<file path="config.mk">
export PLATFORM = asap7
export DESIGN_NAME = text_feed_sequencer
export DESIGN_NICKNAME = d
export VERILOG_FILES = /design/src/rtl/text_feed_sequencer.sv
export SDC_FILE = /design/constraint.sdc
export NUM_CORES = 1
export LEC_CHECK = 0
export BUFFER_PORTS_ARGS = -buffer_cell BUFx2_ASAP7_75t_R
export CORE_ASPECT_RATIO = 1.75
export CORE_UTILIZATION = 52
export CORNER = TC
export DETAILED_ROUTE_END_ITERATION = 8
export PLACE_DENSITY = 0.79
export SETUP_SLACK_MARGIN = 15.0
export SLEW_MARGIN = 20
export SYNTH_ARGS = -nofsm -noshare
export SYNTH_HDL_FRONTEND = slang
export SYNTH_SLANG_ARGS = --single-unit
</file>
<file path="constraint.sdc">
# times in ps, capacitances in fF
create_clock -name clk -period 335 [get_ports clk]
set_input_delay 16.75 -clock clk [delete_from_list [all_inputs] [get_ports clk]]
set_output_delay 16.75 -clock clk [all_outputs]
set_load 2 [all_outputs]
</file>
<file path="src/rtl/text_feed_sequencer.sv">
// Byte-stream front end for the random-index encoder: maps ASCII to letter indices and sequences
// one text per language. Define UPPERCASE_FOLD_EN to fold 'A'..'Z' onto the lowercase letters.
module text_feed_sequencer #(
    parameter int MAXLETTERS   = 27,
    parameter int NUMLANG      = 22,
    parameter int LETTER_W     = 5,
    parameter int LANG_W       = 5,
    parameter int CNT_W        = 24,
    parameter int GAP          = 0,
    parameter int DRAIN_CYCLES = 1
) (
    input  logic                clk,
    input  logic                rst,
    input  logic                start,
    input  logic                byte_valid,
    input  logic [7:0]          byte_data,
    input  logic                byte_last,
    output logic                byte_ready,
    output logic                letter_ready,
    output logic [LETTER_W-1:0] input_letter,
    output logic                text_done,
    output logic                enc_rst_n,
    output logic [LANG_W-1:0]   lang_sel,
    output logic                lang_done,
    output logic [CNT_W-1:0]    letter_cnt,
    output logic [CNT_W-1:0]    unknown_cnt,
    output logic                all_done,
    output logic [2:0]          state_dbg
);
    // Handshake: a byte transfers on a clk edge where byte_valid & byte_ready are both high;
    // byte_ready is registered, so the source sees it a full cycle ahead and holds data while it is low.
    typedef enum logic [2:0] {
        S_IDLE, S_OPEN, S_STREAM, S_CLOSE, S_DRAIN, S_FIN
    } state_t;

    localparam int GAP_W   = (GAP > 0) ? $clog2(GAP + 1) : 1;
    localparam int DRAIN_W = $clog2(DRAIN_CYCLES + 1);

    state_t                state_q, state_d;
    logic [GAP_W-1:0]      gap_q, gap_d;
    logic [DRAIN_W-1:0]    drain_q, drain_d;
    logic                  last_q, last_d;
    logic                  byte_ready_q, byte_ready_d;
    logic                  letter_ready_q, letter_ready_d;
    logic [LETTER_W-1:0]   input_letter_q, input_letter_d;
    logic                  text_done_q, text_done_d;
    logic                  enc_rst_n_q, enc_rst_n_d;
    logic [LANG_W-1:0]     lang_sel_q, lang_sel_d;
    logic                  lang_done_q, lang_done_d;
    logic [CNT_W-1:0]      letter_cnt_q, letter_cnt_d;
    logic [CNT_W-1:0]      unknown_cnt_q, unknown_cnt_d;
    logic                  all_done_q, all_done_d;

    logic                  accept;
    logic                  is_space, is_lower, is_upper, is_letter;
    logic [LETTER_W-1:0]   mapped;

    always_comb begin
        is_space = (byte_data == 8'h20);
        is_lower = (byte_data >= 8'h61) && (byte_data <= 8'h7a);
`ifdef UPPERCASE_FOLD_EN
        is_upper = (byte_data >= 8'h41) && (byte_data <= 8'h5a);
`else
        is_upper = 1'b0;
`endif
        is_letter = is_space || is_lower || is_upper;
        mapped = '0;
        if (is_space)      mapped = LETTER_W'(MAXLETTERS - 1);
        else if (is_lower) mapped = LETTER_W'(byte_data - 8'h61);
        else if (is_upper) mapped = LETTER_W'(byte_data - 8'h41);
    end

    assign accept = byte_valid && byte_ready_q;

    always_comb begin
        state_d        = state_q;
        gap_d          = gap_q;
        drain_d        = drain_q;
        last_d         = last_q;
        byte_ready_d   = 1'b0;
        letter_ready_d = 1'b0;
        text_done_d    = 1'b0;
        lang_done_d    = 1'b0;
        input_letter_d = input_letter_q;
        enc_rst_n_d    = enc_rst_n_q;
        lang_sel_d     = lang_sel_q;
        letter_cnt_d   = letter_cnt_q;
        unknown_cnt_d  = unknown_cnt_q;
        all_done_d     = all_done_q;
        case (state_q)
            S_IDLE, S_FIN: begin
                if (start) begin
                    state_d       = S_OPEN;
                    lang_sel_d    = '0;
                    all_done_d    = 1'b0;
                    enc_rst_n_d   = 1'b0;
                    letter_cnt_d  = '0;
                    unknown_cnt_d = '0;
                end
            end
            S_OPEN: begin
                state_d      = S_STREAM;
                enc_rst_n_d  = 1'b1;
                gap_d        = '0;
                last_d       = 1'b0;
                byte_ready_d = 1'b1;
            end
            S_STREAM: begin
                // One extra STREAM cycle after the last byte keeps text_done behind its letter strobe.
                if (last_q) begin
                    state_d     = S_CLOSE;
                    text_done_d = 1'b1;
                end else begin
                    if (accept) begin
                        gap_d  = GAP_W'(GAP);
                        last_d = byte_last;
                        if (is_letter) begin
                            letter_ready_d = 1'b1;
                            input_letter_d = mapped;
                            if (letter_cnt_q != '1) letter_cnt_d = letter_cnt_q + CNT_W'(1);
                        end else if (unknown_cnt_q != '1) begin
                            unknown_cnt_d = unknown_cnt_q + CNT_W'(1);
                        end
                    end else if (gap_q != '0) begin
                        gap_d = gap_q - GAP_W'(1);
                    end
                    byte_ready_d = !last_d && (gap_d == '0);
                end
            end
            S_CLOSE: begin
                state_d     = S_DRAIN;
                drain_d     = DRAIN_W'(DRAIN_CYCLES - 1);
                lang_done_d = (DRAIN_CYCLES == 1);
            end
            S_DRAIN: begin
                if (drain_q == '0) begin
                    if (lang_sel_q == LANG_W'(NUMLANG - 1)) begin
                        state_d    = S_FIN;
                        all_done_d = 1'b1;
                    end else begin
                        state_d       = S_OPEN;
                        lang_sel_d    = lang_sel_q + LANG_W'(1);
                        enc_rst_n_d   = 1'b0;
                        letter_cnt_d  = '0;
                        unknown_cnt_d = '0;
                    end
                end else begin
                    drain_d     = drain_q - DRAIN_W'(1);
                    lang_done_d = (drain_q == DRAIN_W'(1));
                end
            end
            default: state_d = S_IDLE;
        endcase
    end

    always_ff @(posedge clk) begin
        if (!rst) begin
            state_q        <= S_IDLE;
            gap_q          <= '0;
            drain_q        <= '0;
            last_q         <= 1'b0;
            byte_ready_q   <= 1'b0;
            letter_ready_q <= 1'b0;
            input_letter_q <= '0;
            text_done_q    <= 1'b0;
            enc_rst_n_q    <= 1'b0;
            lang_sel_q     <= '0;
            lang_done_q    <= 1'b0;
            letter_cnt_q   <= '0;
            unknown_cnt_q  <= '0;
            all_done_q     <= 1'b0;
        end else begin
            state_q        <= state_d;
            gap_q          <= gap_d;
            drain_q        <= drain_d;
            last_q         <= last_d;
            byte_ready_q   <= byte_ready_d;
            letter_ready_q <= letter_ready_d;
            input_letter_q <= input_letter_d;
            text_done_q    <= text_done_d;
            enc_rst_n_q    <= enc_rst_n_d;
            lang_sel_q     <= lang_sel_d;
            lang_done_q    <= lang_done_d;
            letter_cnt_q   <= letter_cnt_d;
            unknown_cnt_q  <= unknown_cnt_d;
            all_done_q     <= all_done_d;
        end
    end

    assign byte_ready   = byte_ready_q;
    assign letter_ready = letter_ready_q;
    assign input_letter = input_letter_q;
    assign text_done    = text_done_q;
    assign enc_rst_n    = enc_rst_n_q;
    assign lang_sel     = lang_sel_q;
    assign lang_done    = lang_done_q;
    assign letter_cnt   = letter_cnt_q;
    assign unknown_cnt  = unknown_cnt_q;
    assign all_done     = all_done_q;
    assign state_dbg    = state_q;
endmodule

</file>
* After elaboration in Yosys (flattened, before gate mapping) *
Cells that the tools add are included.

word-level totals
  flip-flop bits (word level) = 70
  input bits = 13
  output and inout bits = 67

operators by class
  add/subtract/negate cells = 6
  magnitude comparators = 2
  equality and inequality tests = 20
  mux-type cells = 50
  bitwise logic cells = 5
  reduce and logical (&&, ||, !) cells = 22

operator list
  kind                                                                              number
  24-bit 2-to-1 mux                                                                 11
  24-bit case mux with 3 select lines                                               2
  24-bit by 1-bit adder with 24-bit output, second input constant                   2
  24-bit inequality test, second input constant                                     2
  5-bit 2-to-1 mux                                                                  5
  2-bit inequality test, second input constant                                      11
  1-bit 2-to-1 mux                                                                  19
  4-bit AND reduction                                                               4
  8-bit AND reduction                                                               2
  3-bit case mux with 5 select lines                                                1
  3-bit 2-to-1 mux                                                                  4
  1-bit case mux with 2 select lines                                                6
  5-bit case mux with 2 select lines                                                1
  8-bit by 6-bit equality test with 1-bit output, second input constant             1
  8-bit by 7-bit >= comparator with 1-bit output, second input constant             1
  8-bit by 7-bit less-or-equal comparator with 1-bit output, second input constant  1
  3-bit by 2-bit equality test with 1-bit output, second input constant             2
  3-bit equality test, second input constant                                        2
  2-bit nonzero test                                                                3
  3-bit nonzero test                                                                2
  5-bit by 1-bit adder with 5-bit output, second input constant                     1
  5-bit equality test, second input constant                                        1
  1-bit inverter                                                                    5
  5-bit by 1-bit subtractor with 5-bit output, second input constant                1
  other kinds (11)                                                                  15

* Longest topological paths before layout *
Gate-level depths: netlist (run 1).

  word-level depth = 9
  gate-level depth with buffers = 9
  mapped depth without buffers = 6

* Worst setup path after synthesis (run 1) *
OpenSTA, ideal clock, no wires.

  kind = reg-to-reg
  start point = register letter_cnt_q[2], in the netlist letter_cnt[2]
  end point = register letter_cnt_q[2], in the netlist letter_cnt[2]
  arrival = 337.8 ps
  required time = 328.2 ps
  setup slack = -9.5 ps
  stages on the path, launching flop included = 9
  buffers on the path = 2
  path through = DFFHQNx1 -> OR5x1 -> OR5x1 -> BUFx6f -> OR3x1 -> AO31x2 -> BUFx6f -> AND2x4 -> AO222x2

on the way
  word-level cells in the longest chain between the ends = 6
  elaborated cells between the ends (all ways) = 9
  those cells by class = add/sub (1); eq/ne (2); mux (5); reduce/logical (1)

ends and longest elaborated chain
  element                                   line  source
  start: declaration                        50    logic [CNT_W-1:0] letter_cnt_q, letter_cnt_d;
  start signal: assignment                  184   letter_cnt_q <= letter_cnt_d;
  24-bit by 1-bit adder with 24-bit output  120   if (letter_cnt_q != '1) letter_cnt_d = letter_cnt_q + CNT_W'(1);
  24-bit 2-to-1 mux                         120
  24-bit 2-to-1 mux                         117   if (is_letter) begin
  24-bit 2-to-1 mux                         114   if (accept) begin
  24-bit 2-to-1 mux                         110   if (last_q) begin
  24-bit case mux with 3 select lines       90    case (state_q)

Several ways; a longest one is shown, not always the timed one. The select of a mux whose other input is x is not followed.
A chain may end at the register's enable or synchronous reset.

* Worst setup path after layout (run 1) *
  start point = register letter_cnt_q[13], in the netlist letter_cnt[13]
  end point = register letter_cnt_q[3], in the netlist letter_cnt[3]

on the way
  word-level cells in the longest chain between the ends = 3

ends and longest elaborated chain
  element                          line
  24-bit inequality test           120
  2-bit inequality test (no line)  n/a
  8-bit AND reduction (no line)    n/a

No other way between the ends.

==> results of run 1 <==
-- tightest hold or removal path, cell delays in order --
cell and delay [ps]:
BUFx2 23, INVx1 9, AND3x1 15, AO21x1 19
-- synthesized netlist by cell type, types with 15 or more instances --
cell	instances	area share [%]
AND3x1	38	5.4
OR3x1	32	4.5
DFFHQNx1	68	32
OA21x2	19	3.1
NOR2x1	17	2.4
OR4x1	16	2.6
NAND2x1	23	3.2
AO21x1	29	4.1
AND2x2	28	4.0
OR5x1	15	2.8
BUFx2	25	2.9
INVx1	85	6.0
-- repair_timing --
item	in CTS	in global routing
pin swaps	6	10
setup buffers	9	7
gates resized for setup	1	6
endpoints found under the hold margin	0	0
setup endpoints to repair	35	38
gates cloned	0	1
-- through the flow --
step | util (%) | setup TNS (ps) | hold WS [ps]
after floorplan | - | -45.74 | 49.16
after global placement | 61.92 | -38.55 | 63.41
after detailed placement | 61.92 | -89.01 | 63.48
after CTS | 64.19 | 0 | 4.009
after global routing | 65.03 | 0 | 3.650
final | 65.03 | 0 | 5.437
-- flip-flops by register name, summed over array words and instances (netlist names) --
signal / flops
text_done: 1
enc_rst_n: 1
letter_ready: 1
byte_ready: 1
lang_sel: 5
input_letter: 5
unknown_cnt: 24
last_q: 1
state_dbg: 3
lang_done: 1
letter_cnt: 24
all_done: 1
-- layout make-up --
cell class	count	area [µm²]
repair buffers	143	11.59
multi-input cells	337	36.23
clock buffers	14	1.720
fillers	662	41.07
inverters	86	3.776
clock inverters	2	0.1458
flip-flops and latches	68	19.83
well taps	106	3.091
-- cell usage in the layout, fill, tap and decap left out, types with 2 or more instances in the layout --
master    count
AO22x1        2
AO31x2        3
AO221x1      12
OA31x2        6
AOI22x1       7
AND4x1        8
OAI21x1      14
BUFx6f        4
AND2x2       28
DFFHQNx1     68
BUFx2        80
AOI21x1       8
BUFx4         9
OAI22x1       2
NAND2x1      23
BUFx3        60
NOR3x1        5
INVx1        85
XNOR2x2       4
OA22x2        2
OR3x1        31
OA211x2      14
AO21x1       27
OR4x1        16
INVx3         2
OR5x1        15
BUFx10        3
NOR2x1       17
AO21x2        2
NAND3x1       2
OA21x2       19
AND3x1       37
OR2x2        10
AOI211x1      4
AND5x1        7
AO32x1        4
-- power by group --
group	total, mW	internal (mW)	switching [mW]
Combinational	0.167	0.0705	0.0962
Clock	0.184	0.0962	0.0878
Sequential	0.257	0.250	0.00693
-- worst paths after layout --
kind / slack, ps / end / from
max: 10 / letter_cnt[3] / letter_cnt[13]
min: 5 / input_letter[0] / byte_data[0]
max reg2reg: 10 / letter_cnt[3] / letter_cnt[13]
min reg2reg: 63 / enc_rst_n / enc_rst_n
-- metal layers --
metal | part of all wire [%] | track usage (%) | vias up
M7 | 0 | 0 | -
M6 | 0 | 0 | 0
M5 | 3.6 | 3.297 | 0
M4 | 8.1 | 2.976 | 72
M3 | 58 | 27.15 | 322
M2 | 30 | 20.98 | 2892
M1 | - | - | 2102
-- cells by family after synthesis --
kind of cell / Yosys count / share of synthesized area, %
flops: 68 / 32.02
simple gates: 202 / 31.06
compound gates: 129 / 25.69
buf+inv: 116 / 9.936
xor+xnor: 5 / 1.295
==> key figures, run 1 <==
Timing
  • Hold Vio Cnt, Final: 0
  • Setup violations, final: 0
  • Clock period minus worst slack: 325.3 ps
  • Final setup skew: roughly 3.6 ps
  • Achievable frequency: about 3100 MHz
  • Worst setup margin: 9.718 ps
  • Period utilisation layout: between 90% and 100%
  • RSZ-0062 raised after global routing: yes
  • Slew headroom: 64.38%
  • Worst-margin pin slew: 114.0 ps
  • Final Max Tran Viols: 0

Synth
  • Synthesized Nets: around 530
  • FF+latch count, synth: 68
  • Sequential share of the synthesized area: between 30% and 40%
  • Top FF cell, synth: DFFHQNx1
  • Syn Inst Count: 520
  • Post-synthesis instance area: 61.92 µm²
  • Yosys warns: 1
  • Distinct cells, synth: 39
  • Syn avg cell area: 0.1191 µm²
  • Ys async rst share: 0%

Clock tree
  • Post-CTS Hold Buffers: 0
  • Clock transition at path regs: 23 ps
  • Clk Latency, worst-skew pair: 63 ps
  • Root Buffer: BUFx4
  • # clock sinks: 68
  • TritonCTS clock tree: built
  • CTS Buffer Depth: 2
  • CTS Buf Count: 9
  • # H-tree levels: 3

Setup path
  • Family with the most delay on the worst path: simple AND/OR/NAND/NOR gates
  • Slowest cell on crit path: OR5x1
  • Cell Chain, Critical Path: OR5x1 > OR5x1 > OR3x1 > AO31x2 > BUFx3 > AND5x1 > OA21x2
  • Reg2Reg Depth: 7
  • CP Data Required Time: 394 ps
  • Stages on the worst setup path: 7
  • CP max stage delay: 61 ps
  • Crit path arrival time: 384 ps
  • Crit path buffers/inverters: 1
  • Worst Path Max Fanout: 6
  • Crit. End Element: register
  • Crit path launch type: register
  • CP Class: register to register
  • Cell mode on critical path: OR5x1

Route
  • Drc violations: 0
  • M3 WL: ~890 µm
  • M2 Wirelength: 465 µm
  • Number of vias per cell: slightly above 7
  • M4 wire len: 125 µm
  • WL final: between 1500 and 2000 µm
  • Post-DR wirelength/cell: 2.036 µm
  • Pre-antenna DRT Iters: 3
  • Total vias in the final route: ~5400
  • DRT iter0 DRCs: 133
  • Routed Antenna Nets: 0

Flow run
  • Max_cap viols: 0

Layout
  • Antenna cell count: 0
  • Area added between synthesis and finish: 23.36%
  • Final instance count without filler cells: ~760
  • Nets: 658
  • Final Cell Area: 76.38 µm²
  • Share of layout cells above drive strength 1: between 30% and 40%

Die
  • Placeable Area: 117.5 µm²
  • Ports: 80
  • Chip width: 10.25 µm
  • Chip height: 16.43 µm
  • FP Rows: 53
  • Full die area: 168.4 µm²
  • Initial cell density of the core: 52.72%

Power and ir drop
  • Pleak: 77.35 nW
  • Pwr Density: about 8000 mW/mm²
  • Overall power: around 600 µW
  • Max VDD drop: 2.438 mV

Global routing
  • Largest net degree at the start of global routing: just over 40
  • Vias in the first global route: 5197
  • Total gr overflow: 0
  • GRT Util Overall: 11.39%
  • First-pass GRT wire length: about 2400 µm

Placement
  • PortBufs: 79
  • Cells after DPL: 723
  • GPL Wtd Cong: 0.5853
  • Hpwl dp: 1177 µm
  • Post-DP Area: 72.73 µm²
  • Dpl ws: -14.06 ps

Worst hold path
  • Hold-critical path depth: 4
  • Hold WC Path Type: input port to register

Run status
  • Status: finished clean
Power figures use the tool's default switching activity.
==> run 2, diff against run 1 <==
--- a/config.mk
+++ b/config.mk
@@ -11,7 +11,6 @@
 export CORNER = TC
 export DETAILED_ROUTE_END_ITERATION = 8
 export PLACE_DENSITY = 0.79
-export SETUP_SLACK_MARGIN = 15.0
 export SLEW_MARGIN = 20
 export SYNTH_ARGS = -nofsm -noshare
 export SYNTH_HDL_FRONTEND = slang
==> run 2 against run 1 <==
Compared with the run above:
- clock skew is 1.3 ps higher
- hold slack gained 1.3 ps
- combinational power shrank 4%
- sequential cell count did not move
- worst setup slack got worse by 3.8 ps
- via count is 1.0% lower
- non-clock buffer count fell by 13
- clock power is essentially flat
- cell count is 2.0% lower
- power down 0.57%
- global-route usage is 0.50 points lower
- die area stayed put
- critical endpoint is now letter_cnt[17]
- largest power group unchanged
==> key figures, run 2 (synthesis results as in run 1) <==
Layout
  • Nets: between 600 and 700
  • Final core utilization: 63.75%
  • Most frequent cells in the layout: INVx1 (85), BUFx2 (84), DFFHQNx1 (68), BUFx3 (47), AND3x1 (38)
  • Most common cell after layout, fill and taps aside: INVx1
  • Fill cells: 669
  • Final instance count without filler cells: around 740
  • Seq. cell area: 19.83 µm²
  • Share of layout cells above drive strength 1: between 30% and 40%
  • Multi-input logic area: 35.95 µm²
  • Area added between synthesis and finish: 20.93%
  • Antenna cell count: 0

Die
  • Placeable Area: around 120 µm²
  • Initial cell density of the core: 52.72%
  • Chip width: between 10 and 15 µm
  • FP Rows: 53
  • Chip height: between 15 and 20 µm
  • Ports: 80
  • Full die area: 168.4 µm²

Route
  • WL final: roughly 1500 µm
  • Number of vias per cell: 7.198
  • M4 wire len: 145 µm
  • M2 Wirelength: 431 µm
  • Post-DR wirelength/cell: 1.997 µm
  • Total vias in the final route: around 5300
  • Routed Antenna Nets: 0
  • Pre-antenna DRT Iters: 3
  • DRT iter0 DRCs: 140
  • M3 WL: 856 µm
  • Drc violations: 0

Setup path
  • Reg2Reg Launch Point: letter_cnt[3]
  • Cell mode on critical path: OR5x1
  • CP Data Required Time: 393 ps
  • Slowest cell on crit path: DFFHQNx1
  • Crit path launch type: register
  • Crit path arrival time: 387 ps
  • Reg2Reg Depth: 7
  • Worst Path Max Fanout: 7
  • CP Class: register to register
  • Crit. End Element: register
  • R2R Setup Slk: around 6.0 ps
  • Cell Chain, Critical Path: OR5x1 > OR5x1 > OR3x1 > AO31x2 > BUFx3 > AND5x1 > OA21x2
  • Crit path buffers/inverters: 1
  • Family with the most delay on the worst path: simple AND/OR/NAND/NOR gates
  • R2R Path End: letter_cnt[17]
  • CP max stage delay: ~63 ps

Timing
  • Clock period minus worst slack: 329.0 ps
  • Final setup skew: 4.910 ps
  • RSZ-0062 raised after global routing: no
  • Hold Vio Cnt, Final: 0
  • Achievable frequency: 3039 MHz
  • Setup violations, final: 0
  • Fin Setup TNS: 0 ps
  • Period utilisation layout: 98.22%
  • Final Max Tran Viols: 0
  • Worst-margin pin slew: 81.08 ps
  • Slew headroom: 74.66%

Placement
  • GPL Wtd Cong: approximately 0.57
  • Cells after DPL: 723
  • Hpwl dp: 1156 µm
  • PortBufs: 79

Global routing
  • Total gr overflow: 0
  • Largest net degree at the start of global routing: 29
  • First-pass GRT wire length: ~2300 µm
  • GRT Util Overall: 10.89%
  • Vias in the first global route: between 5000 and 6000

Worst hold path
  • Hold-critical path depth: 4
  • Worst Hold End: input_letter[0]
  • HP Start: byte_data[0]
  • Hold WC Path Type: input port to register

Power and ir drop
  • Max VDD drop: approximately 3.6 mV
  • Pwr Density: 8066 mW/mm²
  • Pleak: 74.19 nW
  • Overall power: 604.0 µW

Clock tree
  • Clk Latency, worst-skew pair: 62 ps
  • Root Buffer: BUFx4
  • Clock transition at path regs: 22 ps
  • TritonCTS clock tree: built
  • CTS Buf Count: 9
  • CTS Buffer Depth: 2
  • # H-tree levels: 3
  • # clock sinks: 68

Flow run
  • Max_cap viols: 0

Run status
  • Status: finished clean
-- run 2: worst max path at each step --
| stage | endpoint | cells past startpoint | slack, ps | start |
|---|---|---|---|---|
| final | letter_cnt[17] | 7 | 6 | letter_cnt[3] |
| after CTS | letter_cnt[3] | 7 | 3 | letter_cnt[1] |
| after detailed placement | letter_cnt[5] | 6 | -4 | letter_cnt[1] |
| after floorplan | letter_cnt[2] | 8 | -10 | letter_cnt[2] |
| after global routing | letter_cnt[5] | 6 | 0.2 | letter_cnt[3] |
| after global placement | letter_cnt[20] | 6 | 0.1 | letter_cnt[1] |
-- run 2: metal layers --
| layer | vias up | track usage [%] | share of wire, % |
|---|---|---|---|
| M1 | 2070 | - | - |
| M2 | 2825 | 19.80 | 29 |
| M3 | 382 | 26.31 | 58 |
| M4 | 57 | 2.876 | 9.8 |
| M5 | 0 | 2.928 | 3.1 |
| M6 | 0 | 0 | 0 |
| M7 | - | 0 | 0 |
-- run 2: area by class of cell --
type                            instances  area share (%)
Inverter                               86           5.043
Tap cell                              106           4.128
Multi-Input combinational cell        336           48.01
Timing Repair Buffer                  130           13.86
Clock buffer                           15           2.473
Sequential cell                        68           26.48
-- run 2: where the power goes --
group / total (mW) / leakage [nW] / switching [mW] / internal (mW)
Clock: 0.185 / 2.37 / 0.0834 / 0.102
Combinational: 0.161 / 56.9 / 0.0946 / 0.0660
Sequential: 0.258 / 14.9 / 0.00809 / 0.250
Total: 0.604 / 74.2 / 0.186 / 0.418
-- run 2: worst reg2reg max path: cells and delay by family, from the launching register on --
kind / cells / stage delay, ps
simple gates: 4 / 181
flops: 1 / 63
compound gates: 2 / 54
buf+inv: 1 / 27
-- run 2: repair_timing --
item                       4_1_cts  5_1_grt
gates resized for setup          1        0
setup endpoints to repair        7        8
hold buffers                     1        0
setup buffers                    0        2
pin swaps                        0        3
hold endpoints to repair         6        0
-- run 2: per-stage QoR --
step	hold slack (ps)	setup WS, ps	instance area [µm²]
detailed placement	60.70	-4.128	72.77
CTS	5.387	2.606	74.71
floorplan	49.16	-9.530	62.05
finish	6.719	5.962	74.88
global route	6.040	0.1889	74.88
global placement	59.43	0.09637	72.77
==> run 3, diff against run 2 <==
--- a/config.mk
+++ b/config.mk
@@ -5,12 +5,13 @@
 export SDC_FILE = /design/constraint.sdc
 export NUM_CORES = 1
 export LEC_CHECK = 0
+export ABC_AREA = 1
 export BUFFER_PORTS_ARGS = -buffer_cell BUFx2_ASAP7_75t_R
 export CORE_ASPECT_RATIO = 1.75
-export CORE_UTILIZATION = 52
+export CORE_UTILIZATION = 29
 export CORNER = TC
 export DETAILED_ROUTE_END_ITERATION = 8
-export PLACE_DENSITY = 0.79
+export PLACE_DENSITY = 0.49
 export SLEW_MARGIN = 20
 export SYNTH_ARGS = -nofsm -noshare
 export SYNTH_HDL_FRONTEND = slang
==> run 3 against run 2 <==
Compared with the run above:
- utilization is 29 points lower
- maximum frequency is 4.1% higher
- first-iteration DRC count is 71% lower
- sequential share of layout area is 3.4 points lower
- wire length is 11% higher
- die area is 93% higher
- hold slack better by 6.6 ps
- clock skew is 0.15 ps higher
- via count is 0.15% higher
- power is 70% higher
- non-clock buffer count is 23 lower
- synthesized area is 19% higher
- highest routed layer unchanged
==> key figures, run 3 <==
Die
  • Placeable Area: 249.2 µm²
  • Full die area: 325.1 µm²
  • FP Rows: 77
  • Chip width: between 10 and 15 µm
  • Ports: 80
  • Initial cell density of the core: 29.64%
  • Chip height: approximately 23 µm

Synth
  • Leading area contributor after synthesis: DFFHQNx1
  • Ys async rst share: 0%
  • Post-synth top area share: 26.84%
  • Yosys warns: 1
  • FF+latch count, synth: 68
  • Ranking of synthesized cells by area: DFFHQNx1 (27%), AOI21x1 (14%), NAND2x1 (12%), NOR2x1 (9.2%), OAI21x1 (4.9%)
  • Sequential share of the synthesized area: 26.84%
  • Top FF cell, synth: DFFHQNx1
  • Count leader, synth: NAND2x1
  • Syn avg cell area: about 0.12 µm²
  • Syn Inst Count: 630
  • Post-synthesis instance area: 73.88 µm²
  • Synthesized Nets: 643
  • Synth top cells by count: NAND2x1 (101), AOI21x1 (90), NOR2x1 (78)
  • Distinct cells, synth: 29

Power and ir drop
  • Clock network power share: between 10% and 20%
  • Overall power: approximately 1.0 mW
  • Switching share of power: 48.09%
  • Comb pwr share: roughly 52%
  • Switching Power: roughly 500 µW
  • Pleak: 75.87 nW
  • Pwr Density: roughly 12000 mW/mm²
  • Max VDD drop: around 3.5 mV
  • Internal power: 532.8 µW
  • Seq pwr share: 30.5%

Clock tree
  • Clk Latency, worst-skew pair: ~66 ps
  • CTS Buffer Depth: 2
  • CTS Buf Count: 9
  • TritonCTS clock tree: built
  • Root Buffer: BUFx4
  • # clock sinks: just under 70
  • Clock transition at path regs: 25 ps
  • # H-tree levels: 3

Timing
  • Final Max Tran Viols: 0
  • Clock period minus worst slack: 316.0 ps
  • Period utilisation layout: between 90% and 100%
  • Final setup skew: 5.062 ps
  • Hold Vio Cnt, Final: 0
  • RSZ-0062 raised after global routing: no
  • Setup violations, final: 0
  • Slew headroom: 62.70%
  • Achievable frequency: around 3200 MHz
  • Hold Slack: 13.33 ps
  • Fin Setup TNS: 0 ps
  • Worst-margin pin slew: 119.4 ps

Route
  • DRT iter0 DRCs: ~40
  • Routed Antenna Nets: 0
  • Pre-antenna DRT Iters: 4
  • WL final: 1638 µm
  • M3 WL: 885 µm
  • Post-DR wirelength/cell: 1.853 µm
  • M2 Wirelength: 593 µm
  • Drc violations: 0
  • Total vias in the final route: 5342
  • Number of vias per cell: 6.043
  • M4 wire len: 112 µm

Run status
  • Status: finished clean

Layout
  • Antenna cell count: 0
  • Final core utilization: 34.49%
  • Most common cell after layout, fill and taps aside: NAND2x1
  • Area added between synthesis and finish: 16.34%
  • Final Cell Area: between 80 and 90 µm²
  • Most frequent cells in the layout: NAND2x1 (101), AOI21x1 (90), BUFx2 (87), NOR2x1 (78), INVx1 (72)
  • Share of layout cells above drive strength 1: a little under a third
  • Nets: 738

Setup path
  • R2R Setup Slk: roughly 19 ps
  • Crit path launch type: register
  • Reg2Reg Launch Point: letter_cnt[0]
  • Crit path arrival time: 368 ps
  • Critical Path End: letter_cnt[11]
  • Reg2Reg Depth: 9
  • Crit. End Element: register
  • CP Class: register to register
  • Worst Path Max Fanout: 13
  • CP Launch Point: letter_cnt[0]
  • CP Data Required Time: 387 ps
  • R2R Path End: letter_cnt[11]

Worst hold path
  • Hold WC Path Type: input port to register
  • Hold-critical path depth: 4
  • HP Start: rst

Placement
  • Hpwl dp: about 1300 µm
  • Post-DP Area: approximately 84 µm²
  • PortBufs: just under 80
  • GPL Wtd Cong: ~0.54

Global routing
  • First-pass GRT wire length: ~2600 µm
  • Vias in the first global route: approximately 5300
  • GRT Util Overall: 6.411%
  • Total gr overflow: 0
  • Largest net degree at the start of global routing: 25

Flow run
  • Max_cap viols: 0
run 3: power groups by stage:
stage	clock [mW]	sequential, mW	combinational, mW
after global routing	0.192	0.316	0.563
after detailed placement	0	0.324	0.535
after floorplan	0	0.317	0.478
after global placement	0	0.323	0.533
final	0.178	0.313	0.535
after CTS	0.182	0.313	0.537
run 3: logic make-up (layout without fill, tap and decap cells):
kind of cell	Yosys count	after routing	synth area share, %
and+or+nand+nor	276	276	36.53
AOI/OAI and AO/OA	158	158	23.92
buffers and inverters	111	211	9.019
DFF	68	68	26.84
xor gates and xnor gates	17	17	3.691
run 3: stage by stage:
step | worst slack, ps | cells
final | 18.99 | 884
after detailed placement | 15.11 | 860
after floorplan | 36.30 | 630
after global routing | 4.396 | 884
after CTS | 6.575 | 881
after global placement | 21.01 | 860
run 3: what timing repair did:
item | in CTS | in global routing
setup buffers | 0 | 1
hold buffers | 5 | 2
endpoints found under the setup margin | 0 | 12
hold endpoints to repair | 12 | 2
gates resized for setup | 0 | 1
run 3: area by class of cell:
cell class              instances  area, µm²
multi-input cells             451      47.39
clock inverters                 2     0.1750
clock buffers                  14      1.545
fillers                      1231      163.3
well taps                     154      4.491
inverters                      88      4.155
flip-flops and latches         68      19.83
repair buffers                107      8.369
run 3: layer usage:
layer | GRT usage [%] | part of all wire, %
M7 | 0 | 0
M6 | 0 | 0
M5 | 2.132 | 2.8
M4 | 2.354 | 6.8
M3 | 14.16 | 54
M2 | 12.34 | 36
run 3: worst max-delay path, cell delays in order, from the launching register on:
cell and delay [ps]:
DFFHQNx1 66, NOR2x1 35, NAND2x2 33, NOR3x1 37
NAND3x2 29, NAND2x1 13, AOI21x1 13, BUFx3 37
NAND2x1 18, AOI21x1 14
run 3: worst min path at each step:
| stage | endpoint | slack, ps |
|---|---|---|
| floorplan | last_q | 42 |
| detailed placement | input_letter[0] | 59 |
| global route | unknown_cnt[0] | 10 |
| CTS | all_done | 0.9 |
| global placement | input_letter[0] | 58 |
| finish | unknown_cnt[0] | 13 |
